## config.mk

```make
export PLATFORM = ihp-sg13g2
export DESIGN_NAME = cpc_fifo_host_ctrl
export DESIGN_NICKNAME = d
export VERILOG_FILES = /design/src/rtl/cpc_fifo_pkg.sv /design/src/rtl/cpc_pulse_gen.sv /design/src/rtl/cpc_fifo_host_ctrl.sv
export SDC_FILE = /design/constraint.sdc
export NUM_CORES = 1
export LEC_CHECK = 0
export ABC_CLOCK_PERIOD_IN_PS = 1900
export BUFFER_PORTS_ARGS = -buffer_cell sg13g2_buf_2
export CAP_MARGIN = 0
export CORE_MARGIN = 18
export CORE_UTILIZATION = 40
export CTS_BUF_LIST = sg13g2_buf_8 sg13g2_buf_16
export DETAILED_ROUTE_END_ITERATION = 7
export PLACE_DENSITY_LB_ADDON = 0.12
export SLEW_MARGIN = 0
export SYNTH_ARGS = -nofsm -noshare
export SYNTH_HDL_FRONTEND = slang
export SYNTH_HIERARCHICAL = 1
export SYNTH_SLANG_ARGS = --single-unit
```

## constraint.sdc

```tcl
create_clock -name CLK -period 1.9 [get_ports CLK]
set_input_delay 0.095 -clock CLK [delete_from_list [all_inputs] [get_ports CLK]]
set_output_delay 0.095 -clock CLK [all_outputs]
set_load 0.05 [all_outputs]
```

## src/rtl/cpc_fifo_pkg.sv

```systemverilog
// Shared types and constants for the CPC host-side FIFO controller.
package cpc_fifo_pkg;

  typedef enum logic [2:0] {
    S_IDLE,
    S_SI_PULSE,
    S_RD_HOLD,
    S_SOB_PULSE,
    S_RST,
    S_WAIT_END
  } state_e;

  typedef enum logic [2:0] {
    ACC_NONE,
    ACC_DW,
    ACC_DR,
    ACC_CW,
    ACC_SR
  } acc_e;

  localparam logic DATA_OFS = 1'b0;
  localparam logic STAT_OFS = 1'b1;

  localparam int ST_DOR = 0;
  localparam int ST_DIR = 1;
  localparam int ST_OVF = 2;
  localparam int ST_UNF = 3;

  localparam int CMD_RST = 0;
  localparam int CMD_CLR = 1;

  localparam int PW_W = 4;

  // A write strobe takes priority if a malformed cycle shows both strobes low.
  function automatic acc_e classify(input logic sel, input logic a0,
                                    input logic rd_b, input logic wr_b);
    if (!sel)
      return ACC_NONE;
    if (!wr_b)
      return (a0 == DATA_OFS) ? ACC_DW : ACC_CW;
    if (!rd_b)
      return (a0 == DATA_OFS) ? ACC_DR : ACC_SR;
    return ACC_NONE;
  endfunction

endpackage

```

## src/rtl/cpc_pulse_gen.sv

```systemverilog
// Loadable down-counter; output is active while the count is non-zero.
module cpc_pulse_gen #(
  parameter int                CNT_W     = 4,
  parameter logic [CNT_W-1:0]  RESET_VAL = '0
) (
  input  logic             clk,
  input  logic             rst_n,
  input  logic             load,
  input  logic [CNT_W-1:0] width,
  output logic             active,
  output logic             last
);

  logic [CNT_W-1:0] cnt;

  always_ff @(posedge clk or negedge rst_n) begin
    if (!rst_n)
      cnt <= RESET_VAL;
    else if (load)
      cnt <= width;
    else if (cnt != '0)
      cnt <= cnt - 1'b1;
  end

  assign active = (cnt != '0);
  assign last   = (cnt == CNT_W'(1));

endmodule

```

## src/rtl/cpc_fifo_host_ctrl.sv

```systemverilog
// Z80 I/O decode and 40105 FIFO sequencing for the CPC side of the CPC<->Pi link.
module cpc_fifo_host_ctrl
  import cpc_fifo_pkg::*;
#(
  parameter logic [15:0] BASE_ADDR  = 16'hFD80,
  parameter int unsigned SI_CYCLES  = 1,
  parameter int unsigned SOB_CYCLES = 1,
  parameter int unsigned RST_CYCLES = 4
) (
  input  logic        CLK,
  input  logic        RESET_B,
  input  logic [11:0] a_hi,
  input  logic        a1,
  input  logic        a0,
  input  logic        IOREQ_B,
  input  logic        RD_B,
  input  logic        WR_B,
  input  logic [7:0]  d_in,
  output logic [7:0]  d_out,
  output logic        d_oe,
  input  logic        fifo_host_dir,
  input  logic        fifo_host_dor,
  output logic        host_fifo_si,
  output logic        host_fifo_sob,
  output logic        host_fifo_oeb,
  output logic        host_fifo_reset
);

  localparam logic [PW_W-1:0] SI_W  = PW_W'(SI_CYCLES);
  localparam logic [PW_W-1:0] SOB_W = PW_W'(SOB_CYCLES);
  localparam logic [PW_W-1:0] RST_W = PW_W'(RST_CYCLES);

  state_e     state;
  acc_e       acc;
  logic       addr_hit;
  logic       hit;
  logic       ioreq_b_p1;
  logic       rd_b_p1;
  logic       wr_b_p1;
  logic       dir_p1;
  logic       dor_p1;
  logic       dor_at_start;
  logic       overflow;
  logic       underflow;
  logic       si_load, si_active, si_last;
  logic       sob_load, sob_active, sob_last;
  logic       rst_load, rst_active, rst_last;
  logic [5:0] unused_d_in;

  assign unused_d_in = d_in[7:2];

  // Stage p0: combinational decode, fast enough for the Z80 read data setup.
  assign addr_hit = (a_hi == BASE_ADDR[15:4]) && !a1;
  assign hit      = addr_hit && !IOREQ_B;

  assign host_fifo_oeb = !(hit && (a0 == DATA_OFS) && !RD_B && (state != S_RST));
  assign d_oe          = hit && (a0 == STAT_OFS) && !RD_B;

  always_comb begin
    d_out         = '0;
    d_out[ST_DOR] = fifo_host_dor;
    d_out[ST_DIR] = fifo_host_dir;
    d_out[ST_OVF] = overflow;
    d_out[ST_UNF] = underflow;
  end

  // Stage p1: bus strobes and FIFO handshakes sampled once on CLK.
  always_ff @(posedge CLK or negedge RESET_B) begin
    if (!RESET_B) begin
      ioreq_b_p1 <= 1'b1;
      rd_b_p1    <= 1'b1;
      wr_b_p1    <= 1'b1;
    end else begin
      ioreq_b_p1 <= IOREQ_B;
      rd_b_p1    <= RD_B;
      wr_b_p1    <= WR_B;
    end
  end

  always_ff @(posedge CLK) begin
    dir_p1 <= fifo_host_dir;
    dor_p1 <= fifo_host_dor;
  end

  // Address lines are stable for the whole I/O cycle, so they qualify the registered strobes directly.
  assign acc = classify(addr_hit && !ioreq_b_p1, a0, rd_b_p1, wr_b_p1);

  assign si_load  = (state == S_IDLE) && (acc == ACC_DW) && dir_p1;
  assign sob_load = (state == S_RD_HOLD) && rd_b_p1 && dor_at_start;
  assign rst_load = (state == S_IDLE) && (acc == ACC_CW) && d_in[CMD_RST];

  cpc_pulse_gen #(.CNT_W(PW_W), .RESET_VAL('0)) u_si_pulse (
    .clk    (CLK),
    .rst_n  (RESET_B),
    .load   (si_load),
    .width  (SI_W),
    .active (si_active),
    .last   (si_last)
  );

  cpc_pulse_gen #(.CNT_W(PW_W), .RESET_VAL('0)) u_sob_pulse (
    .clk    (CLK),
    .rst_n  (RESET_B),
    .load   (sob_load),
    .width  (SOB_W),
    .active (sob_active),
    .last   (sob_last)
  );

  // Reset value keeps the FIFO master reset asserted for RST_CYCLES after RESET_B releases.
  cpc_pulse_gen #(.CNT_W(PW_W), .RESET_VAL(RST_W)) u_rst_pulse (
    .clk    (CLK),
    .rst_n  (RESET_B),
    .load   (rst_load),
    .width  (RST_W),
    .active (rst_active),
    .last   (rst_last)
  );

  assign host_fifo_si    = si_active;
  assign host_fifo_sob   = !sob_active;
  assign host_fifo_reset = rst_active;

  // Stage p2: sequencer; WAIT_END enforces one action per I/O cycle.
  always_ff @(posedge CLK or negedge RESET_B) begin
    if (!RESET_B) begin
      state        <= S_IDLE;
      overflow     <= 1'b0;
      underflow    <= 1'b0;
      dor_at_start <= 1'b0;
    end else begin
      unique case (state)
        S_IDLE: begin
          unique case (acc)
            ACC_DW: begin
              if (dir_p1) begin
                state <= S_SI_PULSE;
              end else begin
                overflow <= 1'b1;
                state    <= S_WAIT_END;
              end
            end
            ACC_DR: begin
              dor_at_start <= dor_p1;
              state        <= S_RD_HOLD;
            end
            ACC_CW: begin
              if (d_in[CMD_CLR]) begin
                overflow  <= 1'b0;
                underflow <= 1'b0;
              end
              state <= d_in[CMD_RST] ? S_RST : S_WAIT_END;
            end
            ACC_SR:   state <= S_WAIT_END;
            default:  state <= S_IDLE;
          endcase
        end
        S_SI_PULSE: begin
          if (si_last)
            state <= S_WAIT_END;
        end
        S_RD_HOLD: begin
          if (rd_b_p1) begin
            if (dor_at_start) begin
              state <= S_SOB_PULSE;
            end else begin
              underflow <= 1'b1;
              state     <= S_WAIT_END;
            end
          end
        end
        S_SOB_PULSE: begin
          if (sob_last)
            state <= S_WAIT_END;
        end
        S_RST: begin
          if (rst_last)
            state <= S_WAIT_END;
        end
        S_WAIT_END: begin
          if (ioreq_b_p1)
            state <= S_IDLE;
        end
        default: state <= S_IDLE;
      endcase
    end
  end

endmodule

```

==> metrics <==
Post-DP Area 2780 um2; post-route ant nets 0; final setup vio count 0; worst min-delay path category in -> reg; die extent in y 114 um; Slew Limit Fails 0; clock slew at reported path FFs 0.03 ns; reg2reg end u_rst_pulse/cnt[2]$_DFFE_PN1P_; drt initial violations 93; vias in the first global route 1196; relative slew slack 87.1%; crit-path cells nand2b_2 -> nor3_2 -> nand4_1 -> nor2_1 -> nor4_2 -> a221oi_1; Switching Fraction 16.8%; Remaining DRCs 0; Layout Nets 236; Arrival @ worst endpoint 1.44 ns; IO Pins 42; status complete, no violations; Yosys Warn Count 6; Layout Area Growth over Synthesis 19.9%; hold_sp fifo_host_dir; R2R setup slack 0.46 ns; Clock Skew 0.00140 ns; mean area per synthesized cell 15.5 um2; Clock Latency Late Sink 0.14 ns; worst r2r src state[1]$_DFFE_PN0P_; Seq/Total Area, Yosys 46.5%; largest area contributor in the netlist dfrbpq_1; Seq pwr share 61.9%; Slew @ Worst Pin 0.324 ns; post-route setup slack 0.457 ns; post-synth top area share 46.5%; Placement Setup Slack 0.429 ns; Final Instance Area 2910 um2; # Max-Cap Violations 0; n_diodes 0; Die W 114 um; max-fanout violation count 0; count of cell types in the netlist 30; first-pass GRT wire length 7.30 mm; CP required 1.89 ns; dpl hpwl 3.64 mm; via count 1171; Final Hold Viols 0; Reg area 1130 um2; Reg2Reg Depth 6; PwrDens 366 nW/um2; ranking of synthesized cells by area dfrbpq_1, mux2_1, o21ai_1, inv_1, nand2_1; Crit. End Element register; startpoint types register; synthesized flop and latch total 23; post-cts hold buffer count 0; Clock Root Buffer buf_8; Setup TNS Final 0 ns; share of cells above drive strength 1 22.8%; Final period util 75.9%; port bufs 31; Metal2 Routed Length 2.28 mm; Gate power share 8.4%; Inserted Clock Buffers 5; CP Max Fanout 7; Fillers 361; Switching Power 178 uW; H-tree depth 2; routed wl Metal3 2.15 mm; crit-path max cell delay 0.35 ns; minimum clock period 1.44 ns; multi-input logic area 1100 um2; Peak VDD IR 0.00204 V; total wire length 4.53 mm; final design utilization 49.8%; Avg WL per Cell 22.0 um; Internal Pwr Total 886 uW; TritonCTS clock tree done; initial antenna violation count 0; CTS Buffer Depth 2; Critical Path Slowest Stage Cell nor2_1; WL Metal4 99 um; Clk pwr share 29.8%; Post-Synthesis Cells 156; critical path class reg -> reg; DR pass1 iterations 4; Netlist Area Pre-Place 2420 um2; FP Rows 20; LEAKAGE 195 nW; Highest Clock Rate 693 MHz; GRT Util Overall 5.29%; CTS resizes 0; postcts setup bufs 0; unrepaired setup endpoints after global routing no; CTS Sinks 23; largest net degree at the start of global routing 9; die area 13000 um2; Hold EP dir_p1$_DFF_P_; global route total overflow 0; # Taps 0; WHS Path Cells 1; routability congestion estimate 0.585; Vias/cell 5.68; Core Box Area 5840 um2; Initial Utilization 41.5%
## flip-flops by register name (all words and copies together), names as in the netlist
register	cells
u_si_pulse/cnt	4
state	3
dir_p1	1
ioreq_b_p1	1
overflow	1
wr_b_p1	1
u_rst_pulse/cnt	4
u_sob_pulse/cnt	4
dor_p1	1
underflow	1
rd_b_p1	1
dor_at_start	1
## worst max-delay path, delay by kind of cell (launching register included)
family / cells / cell delay (ns)
AO/OA/AOI/OAI: 1 / 0.16
flip-flops: 1 / 0.18
AND/OR/NAND/NOR: 5 / 0.96
## cells in the mapped netlist
library cell / count
tielo: 1
buf_8: 1
a21o_1: 4
a22oi_1: 7
nor2_2: 3
nand2_1: 11
o21ai_1: 12
a21oi_1: 7
nor3_2: 1
or2_1: 4
nand4_1: 1
nor4_2: 3
nand3_1: 6
or4_2: 2
a221oi_1: 2
nor4_1: 3
buf_1: 8
nor3_1: 8
nand3b_1: 2
nand2b_2: 2
mux2_1: 6
or4_1: 1
nor2_1: 7
inv_1: 18
nor2b_1: 5
tiehi: 1
nand2b_1: 4
dfrbpq_1: 23
and3_1: 1
and2_1: 2
## metal layers
| metal | track usage, % | vias to the layer above | part of all wire, % |
|---|---|---|---|
| Metal1 | - | 637 | - |
| Metal2 | 12.8 | 512 | 50 |
| Metal3 | 8.82 | 22 | 47 |
| Metal4 | 0 | 0 | 2.2 |
| Metal5 | 0 | - | 0 |
## per-stage QoR
stage | power, mW | hold WS (ns) | std cells
global route | 1.11 | 0.0319 | 206
detailed placement | 0.751 | 0.193 | 200
finish | 1.06 | 0.0457 | 206
floorplan | 0.717 | 0.127 | 172
global placement | 0.749 | 0.192 | 200
CTS | 1.07 | 0.0371 | 206
## cells by family (layout without fill, tap and decap cells)
group / Yosys count / in the layout / share of synthesized area (%)
simple gates: 66 / 66 / 27.5
mux: 6 / 6 / 4.49
buf+inv: 27 / 61 / 7.41
compound gates: 32 / 32 / 13.5
flops: 23 / 23 / 46.5
other cells: 2 / 18 / 0.599
## worst max path at each step
stage	from	end	slack, ns	depth (start not counted)
after global routing	state[1]$_DFFE_PN0P_	u_rst_pulse/cnt[2]$_DFFE_PN1P_	0.30	6
after CTS	state[1]$_DFFE_PN0P_	u_rst_pulse/cnt[2]$_DFFE_PN1P_	0.42	6
after global placement	a_hi[5]	u_si_pulse/cnt[2]$_DFFE_PN0P_	0.54	7
after floorplan	state[1]$_DFFE_PN0P_	u_si_pulse/cnt[2]$_DFFE_PN0P_	0.61	6
after detailed placement	a_hi[5]	u_rst_pulse/cnt[2]$_DFFE_PN1P_	0.43	7
final	state[1]$_DFFE_PN0P_	u_rst_pulse/cnt[2]$_DFFE_PN1P_	0.46	6
## area by class of cell
type | count | share of cell area (%)
clock buffer | 5 | 4.06
clock inverter | 1 | 0.187
inverter | 18 | 3.37
multi-input combinational | 104 | 38.0
sequential | 23 | 38.8
tie | 18 | 4.49
timing repair buffer | 37 | 11.2
## power by group through the flow
| stage | Sequential, mW | Clock [mW] | Combinational, mW |
|---|---|---|---|
| after floorplan | 0.666 | 0 | 0.0508 |
| after global placement | 0.664 | 0 | 0.0855 |
| after detailed placement | 0.664 | 0 | 0.0873 |
| after CTS | 0.658 | 0.326 | 0.0877 |
| after global routing | 0.658 | 0.349 | 0.0985 |
| final | 0.658 | 0.317 | 0.0892 |
## placed cells by master, fill, tap and decap left out
| cell type | count |
|---|---|
| nor2_2 | 3 |
| nor3_1 | 8 |
| nand3b_1 | 2 |
| o21ai_1 | 12 |
| or4_1 | 1 |
| and3_1 | 1 |
| buf_2 | 31 |
| nor2b_1 | 5 |
| nor3_2 | 1 |
| a221oi_1 | 2 |
| nand3_1 | 6 |
| a22oi_1 | 7 |
| or2_1 | 4 |
| tiehi | 5 |
| nor4_1 | 3 |
| nand2b_2 | 2 |
| buf_1 | 6 |
| inv_1 | 19 |
| nor2_1 | 7 |
| buf_8 | 5 |
| nand2b_1 | 4 |
| nand4_1 | 1 |
| dfrbpq_1 | 23 |
| and2_1 | 2 |
| nand2_1 | 11 |
| a21oi_1 | 7 |
| nor4_2 | 3 |
| tielo | 13 |
| a21o_1 | 4 |
| or4_2 | 2 |
| mux2_1 | 6 |
(Power assumes the default switching activity.)
